[config.mk]
export PLATFORM = asap7
export DESIGN_NAME = psram_arbiter
export DESIGN_NICKNAME = d
export VERILOG_FILES = /design/src/rtl/psram_arb_pkg.sv /design/src/rtl/psram_arbiter_rr_pick.sv /design/src/rtl/psram_arbiter.sv
export SDC_FILE = /design/constraint.sdc
export NUM_CORES = 1
export LEC_CHECK = 0
export BUFFER_PORTS_ARGS = -buffer_cell BUFx2_ASAP7_75t_R
export CORE_ASPECT_RATIO = 1.2
export CORE_UTILIZATION = 25
export CORNER = BC
export CTS_CLUSTER_DIAMETER = 10
export DETAILED_ROUTE_END_ITERATION = 7
export GPL_ROUTABILITY_DRIVEN = 1
export PLACE_DENSITY = 0.48
export REMOVE_ABC_BUFFERS = 1
export SLEW_MARGIN = 15
export SYNTH_ARGS = -nofsm -noshare
export SYNTH_HDL_FRONTEND = slang
export SYNTH_SLANG_ARGS = --single-unit
[constraint.sdc]
# times in ps, capacitances in fF
create_clock -name clk -period 502 [get_ports clk]
set_input_delay 50.2 -clock clk [delete_from_list [all_inputs] [get_ports clk]]
set_output_delay 50.2 -clock clk [all_outputs]
set_load 2 [all_outputs]
[src/rtl/psram_arb_pkg.sv]
// Shared types and defaults for the PSRAM round-robin arbiter.
package psram_arb_pkg;

  localparam int unsigned DEF_ADDR_W = 22;
  localparam int unsigned DEF_DATA_W = 16;

  typedef enum logic [1:0] {
    IDLE       = 2'd0,
    ISSUE      = 2'd1,
    WAIT_START = 2'd2,
    WAIT_DONE  = 2'd3
  } arb_state_t;

endpackage

[src/rtl/psram_arbiter_rr_pick.sv]
// Rotate-priority encoder: first set request strictly after ptr, wrapping modulo NREQ.
module rr_pick #(
  parameter int unsigned NREQ  = 4,
  parameter int unsigned IDX_W = (NREQ > 1) ? $clog2(NREQ) : 1
) (
  input  logic [NREQ-1:0]  req,
  input  logic [IDX_W-1:0] ptr,
  output logic [IDX_W-1:0] idx,
  output logic             valid
);

  logic [IDX_W-1:0] cand;

  // Walk from the farthest candidate back to the nearest so the nearest wins.
  always_comb begin
    idx   = '0;
    valid = 1'b0;
    cand  = '0;
    for (int unsigned k = NREQ; k >= 1; k--) begin
      cand = IDX_W'((32'(ptr) + k) % NREQ);
      if (req[cand]) begin
        idx   = cand;
        valid = 1'b1;
      end
    end
  end

endmodule

[src/rtl/psram_arbiter.sv]
// Round-robin arbiter sharing one PSRAM controller among NREQ requesters.
// Define PSRAM_ARB_TIMEOUT_EN to enable the completion watchdog (err output).
module psram_arbiter
  import psram_arb_pkg::*;
#(
  parameter int unsigned NREQ           = 4,
  parameter int unsigned ADDR_W         = DEF_ADDR_W,
  parameter int unsigned DATA_W         = DEF_DATA_W,
  parameter int unsigned TIMEOUT_CYCLES = 64
) (
  input  logic                   clk,
  input  logic                   resetn,
  input  logic [NREQ-1:0]        req,
  input  logic [NREQ-1:0]        we,
  input  logic [NREQ-1:0]        byte_we,
  input  logic [NREQ*ADDR_W-1:0] addr,
  input  logic [NREQ*DATA_W-1:0] wdata,
  output logic [NREQ-1:0]        ack,
  output logic [DATA_W-1:0]      rdata,
  output logic                   err,
  output logic                   mem_read,
  output logic                   mem_write,
  output logic                   mem_byte_write,
  output logic [ADDR_W-1:0]      mem_addr,
  output logic [DATA_W-1:0]      mem_din,
  input  logic [DATA_W-1:0]      mem_dout,
  input  logic                   mem_busy
);

  localparam int unsigned IDX_W = (NREQ > 1) ? $clog2(NREQ) : 1;

  arb_state_t       state;
  logic [IDX_W-1:0] ptr;
  logic [IDX_W-1:0] idx_l;
  logic [IDX_W-1:0] pick_idx;
  logic             pick_valid;
  logic             timed_out_c;

  logic [ADDR_W-1:0] addr_a  [NREQ];
  logic [DATA_W-1:0] wdata_a [NREQ];

  for (genvar i = 0; i < NREQ; i++) begin : g_unflat
    assign addr_a[i]  = addr[i*ADDR_W +: ADDR_W];
    assign wdata_a[i] = wdata[i*DATA_W +: DATA_W];
  end

  rr_pick #(.NREQ(NREQ), .IDX_W(IDX_W)) u_pick (
    .req   (req),
    .ptr   (ptr),
    .idx   (pick_idx),
    .valid (pick_valid)
  );

`ifdef PSRAM_ARB_TIMEOUT_EN
  localparam int unsigned CNT_W = $clog2(TIMEOUT_CYCLES + 1);
  logic [CNT_W-1:0] wd_cnt;

  // Counts cycles spent waiting for the controller to finish.
  always_ff @(posedge clk or negedge resetn) begin
    if (!resetn) begin
      wd_cnt <= '0;
    end else if (state == WAIT_START || state == WAIT_DONE) begin
      wd_cnt <= wd_cnt + CNT_W'(1);
    end else begin
      wd_cnt <= '0;
    end
  end

  assign timed_out_c = (state == WAIT_DONE) && mem_busy &&
                       (wd_cnt >= CNT_W'(TIMEOUT_CYCLES - 1));
`else
  // Watchdog compiled out: completion waits on mem_busy alone.
  assign timed_out_c = (TIMEOUT_CYCLES == 0) & 1'b0;
`endif

  // Transaction sequencer; command and response outputs are registered here.
  always_ff @(posedge clk or negedge resetn) begin
    if (!resetn) begin
      state          <= IDLE;
      ptr            <= IDX_W'(NREQ - 1);
      idx_l          <= '0;
      ack            <= '0;
      rdata          <= '0;
      err            <= 1'b0;
      mem_read       <= 1'b0;
      mem_write      <= 1'b0;
      mem_byte_write <= 1'b0;
      mem_addr       <= '0;
      mem_din        <= '0;
    end else begin
      ack       <= '0;
      err       <= 1'b0;
      mem_read  <= 1'b0;
      mem_write <= 1'b0;
      case (state)
        IDLE: begin
          if (pick_valid && !mem_busy) begin
            idx_l          <= pick_idx;
            mem_read       <= ~we[pick_idx];
            mem_write      <= we[pick_idx];
            mem_byte_write <= byte_we[pick_idx];
            mem_addr       <= addr_a[pick_idx];
            mem_din        <= wdata_a[pick_idx];
            state          <= ISSUE;
          end
        end
        ISSUE:      state <= WAIT_START;
        // Controller raises busy only the cycle after the command.
        WAIT_START: state <= WAIT_DONE;
        WAIT_DONE: begin
          if (!mem_busy || timed_out_c) begin
            rdata          <= timed_out_c ? '0 : mem_dout;
            err            <= timed_out_c;
            ack[idx_l]     <= 1'b1;
            ptr            <= idx_l;
            mem_byte_write <= 1'b0;
            state          <= IDLE;
          end
        end
        default: state <= IDLE;
      endcase
    end
  end

endmodule

==> results of run 1 <==
==> where the power goes <==
| part | leakage [µW] | internal, µW | switching [µW] |
|---|---|---|---|
| logic | 0.0363 | 325 | 287 |
| registers | 0.00755 | 313 | 36.1 |
| clock network | 0.00165 | 94.0 | 74.1 |
| total | 0.0455 | 732 | 397 |
==> final cells by class <==
cell class | instances | share of cell area (%)
clock buffer | 13 | 2.10
clock inverter | 2 | 0.205
inverter | 72 | 3.69
multi-input combinational | 308 | 35.5
sequential | 67 | 29.7
tap | 126 | 4.30
tie | 68 | 3.48
timing repair buffer | 246 | 21.0
==> layer usage <==
metal  GRT usage, %  up-vias
M1                -     2100
M2             13.5     2744
M3             12.5      351
M4             3.98      136
M5             3.19        0
M6                0        0
M7                0        -
==> how the worst max path moves through the flow <==
stage	slack, ps	startpoint	endpoint	cells after the start
after floorplan	104	ptr[1]$_DFFE_PN1P_	mem_read$_DFF_PN0_	6
after global placement	211	req[2]	mem_din[7]$_DFFE_PN0P_	7
after detailed placement	209	req[1]	mem_din[7]$_DFFE_PN0P_	7
after CTS	208	ptr[1]$_DFFE_PN1P_	mem_din[7]$_DFFE_PN0P_	6
after global routing	188	ptr[1]$_DFFE_PN1P_	mem_din[7]$_DFFE_PN0P_	6
final	199	ptr[1]$_DFFE_PN1P_	mem_din[7]$_DFFE_PN0P_	6
==> cell families after synthesis <==
family / share of synthesized area (%)
other: 0.142
DFF: 41.2
buffers and inverters: 9.51
AOI/OAI and AO/OA: 26.0
and+or+nand+nor: 23.2
==> metrics by stage <==
stage	instance area, µm²	hold slack [ps]	power [µW]
2_1_floorplan	61.8	24.4	816
6_report	85.4	14.2	1130
3_3_place_gp	83.5	47.7	965
3_5_place_dp	83.5	47.6	968
5_1_grt	85.4	17.8	1180
4_1_cts	85.4	21.2	1140
==> sequential cells by signal (all words and copies together) (netlist names) <==
| signal | count |
|---|---|
| mem_din | 16 |
| state | 2 |
| ptr | 2 |
| mem_read | 1 |
| ack | 4 |
| mem_write | 1 |
| rdata | 16 |
| mem_byte_write | 1 |
| idx_l | 2 |
| mem_addr | 22 |
==> cells in the mapped netlist <==
master,instances,share of area (%)
AND2x2,139,20
AND3x1,5,0.71
AND4x1,1,0.17
AO21x1,56,7.9
AO221x1,40,9.5
AO22x1,1,0.21
AO32x1,1,0.19
AOI21x1,1,0.19
AOI221x1,1,0.33
BUFx2,20,2.4
BUFx3,13,1.8
BUFx4f,1,0.19
DFFASRHQNx1,67,41
INVx1,72,5.1
NAND2x1,6,0.85
NOR2x1,1,0.14
NOR3x1,1,0.26
OA21x2,45,7.5
OAI21x1,1,0.19
OR2x2,2,0.28
OR3x1,6,0.85
OR4x1,1,0.17
TIEHIx1,1,0.071
TIELOx1,1,0.071
==> run_results.csv, run 1 <==
group,metric,value,unit
routing,wl_m2,635,µm
place,preCtsSetupSlack,209,ps
power_and_ir_drop,leakagePower,0.0455,µW
synth,ys_types,24,
synth,avgSynthCellArea,0.128,µm²
setup_path,crit_chain,"AND2x2 > AO21x1 > AO221x2 > AND2x2 > OA21x2 > AO221x1",
sta,fin_crit,303,ps
floorplanning,num_rows,63,
synth,synthesis.area,61.6,µm²
sta,clock_skew,2.58,ps
setup_path,reg2reg_setup_slack,199,ps
clock_tree,cts_hold_buf,0,
global_route,grt_remaining_overflow,0,
sta,finalSetupTns,0,ps
sta,worst_slew_pin_slew,238,ps
setup_path,criticalPathCategory,"reg2reg",
routing,firstDrtPassIters,5,
setup_path,critical_path_required,543,ps
floorplanning,fp.dieH,19.2,µm
routing,drcViolationCount,0,
sta,rsz0062_at_grt,"false",
finish,regArea,25.4,µm²
finish,layout_common_cells,"BUFx2 (243), AND2x2 (139), INVx1 (72)",
global_route,grt_pass1_wl,2.69,mm
power_and_ir_drop,peakVddDrop,2.99,mV
routing,final_antenna_net_count,0,
setup_path,path_max_fanout,80,
routing,viasPerCell,5.91,
synth,synthCells,483,
setup_path,slowest_delay,82,ps
setup_path,worstSetupStartpointType,"register",
run,maxCapViolations,0,
finish,final_nets,955,
global_route,gr-usage-all-layers,6.71,%
finish,area_delta_synth_final,38.6,%
sta,period_share,60.4,%
setup_path,cp-end-kind,"register",
sta,max_freq,3300,MHz
setup_path,arrival,344,ps
setup_path,rr_startpoint,"ptr[1]$_DFFE_PN1P_",
setup_path,cp_slowest_cell,"AO221x2",
global_route,grt_max_degree,82,
clock_tree,cts_setup_buffers,0,
sta,slew_viol_final,0,
place,portBuffers,243,
clock_tree,cts_num_sinks,67,
routing,wl,1.74,mm
clock_tree,ctsResizeCount,0,
place,dp.cells,887,
synth,synth_seq_cells,67,
sta,finalHoldViolCount,0,
sta,finalWorstSetupSlack,199,ps
floorplanning,fp.dieW,16.3,µm
floorplanning,dieArea,314,µm²
synth,yosys_warnings,1,
global_route,grt_pass1_vias,5550,
clock_tree,cts_tree,"done",
floorplanning,core-area,242,µm²
routing,vias,5331,
sta,max_slew_margin,25.5,%
finish,final_core_util,35.2,%
clock_tree,cts_htree_levels,3,
setup_path,crit_path_frequent_cell,"AND2x2",
floorplanning,io_pins,245,
power_and_ir_drop,power_density,13200,nW/µm²
clock_tree,insertion_delay,46,ps
setup_path,r2r_cells,6,
setup_path,cp_top_family,"compound AO/OA/AOI/OAI gates",
place,hpwl,1.31,mm
floorplanning,initial_core_util,25.4,%
setup_path,r2r_end,"mem_din[7]$_DFFE_PN0P_",
clock_tree,clkSlewWorstSetupHoldPaths,18,ps
outcome,status,"finished, final reports clean",
sta,setup_viol,0,
place,gp_congestion,0.547,
finish,fillCellCount,1279,
routing,drt_iter0_markers,124,
finish,fin_cells,902,
routing,dr_wl_m4,208,µm
clock_tree,numCtsBuffers,9,
clock_tree,cts_buffer_depth,2,
worst_hold_path,hold_class,"in2async",
routing,wl_per_cell,1.92,µm
routing,dr_wl_m3,755,µm
clock_tree,cts-root-buf,"BUFx4",
finish,multi_input_area,30.3,µm²
synth,ys_seq_area_share,41.2,%
setup_path,cp_num_buf_inv,0,
finish,final_common_cell,"BUFx2",
finish,drive_gt1_share,57.7,%
finish,diodes,0,
routing,highest_layer,"M5",
(Power assumes the default switching activity.)
==> run 2, diff against run 1 <==
Settings changed: PLACE_DENSITY 0.48 to 0.49.
Clock period 502 ps to 250 ps, I/O delays scaled along.
==> run_results.csv, run 2 (synthesized netlist as in run 1, its figures left out) <==
group,metric,value,unit
setup_path,criticalPathCategory,"reg2reg",
sta,worst_slew_pin_slew,122,ps
place,hpwl,1.42,mm
finish,final_common_cell,"BUFx2",
sta,max_slew_margin,62.0,%
sta,rsz0062_at_grt,"false",
clock_tree,cts-root-buf,"BUFx4",
outcome,status,"finished, final reports clean",
floorplanning,core-area,242,µm²
routing,highest_layer,"M5",
floorplanning,io_pins,245,
place,placed_area,85.2,µm²
routing,dr_wl_m4,202,µm
setup_path,arrival,274,ps
global_route,gr-usage-all-layers,7.12,%
finish,drive_gt1_share,59.6,%
power_and_ir_drop,leakagePower,0.0478,µW
floorplanning,initial_core_util,25.4,%
finish,design_area,88.4,µm²
global_route,grt_remaining_overflow,0,
routing,vias,5433,
routing,dr_wl_m3,783,µm
setup_path,worstSetupStartpointType,"register",
clock_tree,cts_num_sinks,67,
finish,reg_top3,"mem_addr: 22 flops, mem_din: 16 flops, rdata: 16 flops",
run,maxCapViolations,0,
clock_tree,numCtsBuffers,9,
setup_path,path_max_fanout,26,
power_and_ir_drop,peakVddDrop,4.91,mV
finish,area_delta_synth_final,43.4,%
routing,wl_per_cell,1.96,µm
routing,drcViolationCount,0,
clock_tree,cts_tree,"done",
global_route,grt_pass1_wl,2.77,mm
clock_tree,cts_buffer_depth,2,
worst_hold_path,hold_class,"in2reg",
global_route,grt_pass1_vias,5425,
sta,finalHoldViolCount,0,
sta,slew_viol_final,0,
finish,largest_reg_flops,22,
finish,final_nets,990,
sta,finalSetupTns,0,ps
routing,wl,1.84,mm
sta,period_share,92.1,%
setup_path,cp-end-kind,"register",
clock_tree,ctsResizeCount,0,
sta,max_freq,4340,MHz
clock_tree,clkSlewWorstSetupHoldPaths,18,ps
finish,largest_register,"mem_addr",
routing,wl_m2,675,µm
finish,layout_common_cells,"BUFx2 (264), AND2x2 (139), INVx1 (72)",
place,gp_congestion,0.539,
routing,viasPerCell,5.79,
finish,diodes,0,
routing,firstDrtPassIters,4,
floorplanning,fp.dieH,19.2,µm
floorplanning,fp.dieW,16.3,µm
global_route,grt_max_degree,31,
floorplanning,dieArea,314,µm²
routing,final_antenna_net_count,0,
clock_tree,cts_htree_levels,3,
sta,fin_crit,230,ps
clock_tree,insertion_delay,47,ps
floorplanning,num_rows,63,
finish,final_core_util,36.4,%
sta,clock_skew,3.03,ps
setup_path,critical_path_required,293,ps
place,portBuffers,243,
routing,drt_iter0_markers,119,
sta,setup_viol,0,
power_and_ir_drop,power_density,25500,nW/µm²
-- run 2: cell count changes in the layout (fill, tap and decap cells not counted), moves of 2 or more --
cell	delta
INVx5	+2
BUFx2	+21
INVx3	+2
BUFx12	-2
BUFx3	+7
BUFx6f	+8
-- run 2: what timing repair did --
action,CTS,global route
hold buffers,18,2
setup buffers,0,0
endpoints found under the hold margin,43,2
-- run 2: routing by layer --
| metal | global-route usage [%] | vias up |
|---|---|---|
| M1 | - | 2171 |
| M2 | 14.2 | 2776 |
| M3 | 13.1 | 342 |
| M4 | 3.70 | 144 |
| M5 | 4.29 | 0 |
| M6 | 0 | 0 |
| M7 | 0 | - |
-- run 2: final cells by class --
type / instances / area [µm²]
fillers: 1318 / 154
multi-input cells: 308 / 30.3
flip-flops and latches: 67 / 25.4
repair buffers: 281 / 21.2
well taps: 126 / 3.67
inverters: 72 / 3.15
tie cells: 68 / 2.97
clock buffers: 11 / 1.22
clock inverters: 5 / 0.437
-- run 2: final timing paths --
kind | depth (start not counted) | slack, ps | end | start
min reg2reg | 1 | 48 | ack[0]$_DFF_PN0_ | idx_l[1]$_DFFE_PN0P_
min | 3 | 4 | mem_din[12]$_DFFE_PN0P_ | wdata[60]
max reg2reg | 7 | 20 | mem_byte_write$_DFFE_PN0P_ | ptr[1]$_DFFE_PN1P_
max | 7 | 20 | mem_byte_write$_DFFE_PN0P_ | ptr[1]$_DFFE_PN1P_
min in group asynchronous | 3 | 14 | ack[1]$_DFF_PN0_ | resetn
max in group asynchronous | 4 | 165 | mem_addr[7]$_DFFE_PN0P_ | resetn
-- run 2: stage by stage --
step	setup slack [ps]	total power, µW	instances	hold slack, ps
after floorplan	-148	1640	515	-0.792
after global placement	24.4	1980	902	45.9
after detailed placement	23.5	1980	902	45.8
after CTS	20.8	2280	936	1.27
after global routing	10.1	2350	938	0.127
final	19.7	2250	938	3.84
-- run 2: worst max-delay path: stages (launching register included) --
cell and delay, ps:
DFFASRHQNx1 51, AND2x2 21, AO21x1 18, AO221x2 43
BUFx6f 26, AND2x2 20, OA21x2 16, AO221x1 21
-- run 2: report_power, final --
group | internal [µW] | switching, µW | total, µW
clock network | 131 | 163 | 293
registers | 629 | 70.7 | 699
logic | 662 | 594 | 1260
total | 1420 | 828 | 2250
==> run 3, diff against run 2 <==
Settings changed: ABC_AREA from default to 1, CTS_CLUSTER_SIZE from default to 24, PLACE_DENSITY 0.49 to 0.48.
==> run_results.csv, run 3 <==
group,metric,value,unit
outcome,status,"complete, but fails checks",
outcome,violations,"setup timing",
floorplanning,core-area,299,µm²
synth,synth_common_cells,"INVx1 (117), AOI21x1 (91), AO21x1 (88)",
finish,reg_top3,"mem_addr: 22 flops, mem_din: 16 flops, rdata: 16 flops",
clock_tree,cts-root-buf,"BUFx4",
global_route,grt_remaining_overflow,0,
routing,viasPerCell,5.75,
place,hpwl,1.91,mm
floorplanning,num_rows,70,
worst_hold_path,whs_path_depth,5,
floorplanning,fp.dieW,17.9,µm
place,placed_area,102,µm²
routing,wl_per_cell,1.94,µm
setup_path,r2r_cells,11,
finish,largest_reg_flops,22,
floorplanning,fp.dieH,21.0,µm
sta,finalWorstSetupSlack,-6.51,ps
power_and_ir_drop,peakVddDrop,13.6,mV
sta,slew_viol_final,0,
finish,design_area,117,µm²
synth,async_flop_share,100,%
floorplanning,initial_core_util,25.2,%
clock_tree,numCtsBuffers,9,
setup_path,cp-end-kind,"register",
floorplanning,io_pins,245,
clock_tree,cts_tree,"done",
sta,fin_crit,257,ps
synth,synthesis.area,75.4,µm²
power_and_ir_drop,power_density,35600,nW/µm²
synth,ys_types,24,
synth,synth_area_leader_cell,"DFFASRHQNx1",
finish,final_nets,1315,
synth,avgSynthCellArea,0.120,µm²
setup_path,criticalPathCategory,"reg2reg",
global_route,gr-usage-all-layers,8.05,%
finish,regArea,25.4,µm²
synth,yosys_warnings,1,
synth,synthCells,630,
power_and_ir_drop,leakagePower,0.0610,µW
finish,diodes,0,
global_route,grt_pass1_wl,3.78,mm
finish,area_delta_synth_final,55.5,%
routing,wl,2.48,mm
place,portBuffers,243,
sta,period_share,103,%
clock_tree,cts_num_sinks,67,
run,maxCapViolations,0,
clock_tree,clkSlewWorstSetupHoldPaths,20,ps
setup_path,critical_path_required,284,ps
routing,firstDrtPassIters,4,
finish,final_common_cell,"BUFx2",
finish,drive_gt1_share,45.4,%
routing,final_antenna_net_count,0,
synth,ys_seq_area_share,33.7,%
sta,worst_slew_pin_slew,99.6,ps
sta,rsz0062_at_grt,"true",
sta,max_slew_margin,68.9,%
global_route,grt_max_degree,46,
finish,fillCellCount,1582,
synth,synth_most_common_cell,"INVx1",
routing,vias,7348,
place,gp_congestion,0.550,
finish,fin_cells,1277,
finish,multi_input_area,41.4,µm²
setup_path,arrival,290,ps
synth,synth_seq_cells,67,
finish,final_core_util,39.2,%
synth,synthFlopType,"DFFASRHQNx1",
floorplanning,dieArea,375,µm²
finish,layout_common_cells,"BUFx2 (415), INVx1 (117), AOI21x1 (91)",
setup_path,worstSetupStartpointType,"register",
clock_tree,cts_buffer_depth,2,
sta,clock_skew,3.45,ps
worst_hold_path,hold_class,"in2reg",
routing,drt_iter0_markers,121,
clock_tree,cts_htree_levels,3,
routing,drcViolationCount,0,
sta,setup_viol,40,
setup_path,path_max_fanout,39,
place,dp.cells,1086,
synth,synth.top_cell.area_share,33.7,%
sta,finalHoldViolCount,0,
clock_tree,insertion_delay,48,ps
sta,max_freq,3900,MHz
finish,largest_register,"mem_addr",
synth,synth_area_leaders,"DFFASRHQNx1 (34%), AOI21x1 (14%), AO21x1 (10%)",
global_route,grt_pass1_vias,7330,
==> run 3: cell types whose count changed after synthesis, moves of 32 or more <==
cell and delta:
AO221x1 -40, OAI21x1 +48, AND2x2 -116, AO21x1 +32
NOR2x1 +69, INVx1 +45, AOI21x1 +90, OA21x2 -45
==> run 3: stage by stage <==
step           setup slack [ps]  setup TNS, ps  hold WS (ps)  total power [µW]
2_1_floorplan              -174          -6447        -0.792              2870
3_3_place_gp              -7.92          -60.4          40.5              3740
3_5_place_dp              -8.86          -86.9          40.3              3740
4_1_cts                   -4.87           -112        0.0135              4190
5_1_grt                   -15.3           -514        0.0433              4370
6_report                  -6.51           -154          1.94              4170
==> run 3: area by class of cell <==
cell class	instances	area share [%]
flip-flops and latches	67	21.7
multi-input cells	403	35.3
clock buffers	11	1.18
clock inverters	5	0.348
repair buffers	464	30.9
inverters	119	4.52
tie cells	68	2.54
well taps	140	3.48
==> run 3: cell families (layout without fill, tap and decap cells) <==
kind of cell / after synthesis / count (layout) / share of synthesized area [%]
compound gates: 229 / 229 / 32.1
simple gates: 172 / 172 / 22.3
buf+inv: 158 / 599 / 11.4
flops: 67 / 67 / 33.7
other cells: 2 / 68 / 0.116
xor+xnor: 2 / 2 / 0.445
==> run 3: path summary, 6_finish.rpt <==
kind | start | to | slack (ps)
max | ptr[0]$_DFFE_PN1P_ | mem_din[5]$_DFFE_PN0P_ | -7
min | addr[3] | mem_addr[3]$_DFFE_PN0P_ | 2
max reg2reg | ptr[0]$_DFFE_PN1P_ | mem_din[5]$_DFFE_PN0P_ | -7
min reg2reg | idx_l[1]$_DFFE_PN0P_ | ack[0]$_DFF_PN0_ | 47
max in group asynchronous | resetn | mem_din[9]$_DFFE_PN0P_ | 175
min in group asynchronous | resetn | ack[2]$_DFF_PN0_ | 9
==> run 3: metal layers <==
layer | wire length (µm) | vias to the layer above | global-route usage (%)
M4 | 236 | 119 | 2.89
M2 | 956 | 3871 | 17.9
M7 | 0 | - | 0
M3 | 1170 | 423 | 16.1
M1 | - | 2935 | -
M6 | 0 | 0 | 0
M5 | 117 | 0 | 2.43
==> run 3: repair_timing <==
action | 4_1_cts | 5_1_grt
setup buffers | 1 | 0
resized for setup | 9 | 3
hold endpoints to repair | 77 | 8
hold buffers | 164 | 8
setup endpoints to repair | 41 | 41
gates cloned | 1 | 1
pin swaps | 2 | 4
==> run 3: report_power, final <==
group	switching (µW)	internal [µW]	total (µW)	leakage (µW)
logic	1780	1280	3060	0.0519
clock network	171	151	322	0.00144
registers	115	672	787	0.00771
==> run 3: worst max-delay path, cell delays in order (launching register included) <==
cell and delay [ps]:
DFFASRHQNx1 51, BUFx6f 21, AND2x2 22, NOR2x1 13, NOR2x1 14, NOR2x1 12, OAI21x1 17, NAND2x2 19
BUFx12f 20, AO21x1 21, NAND3x1 8, NAND2x1 10
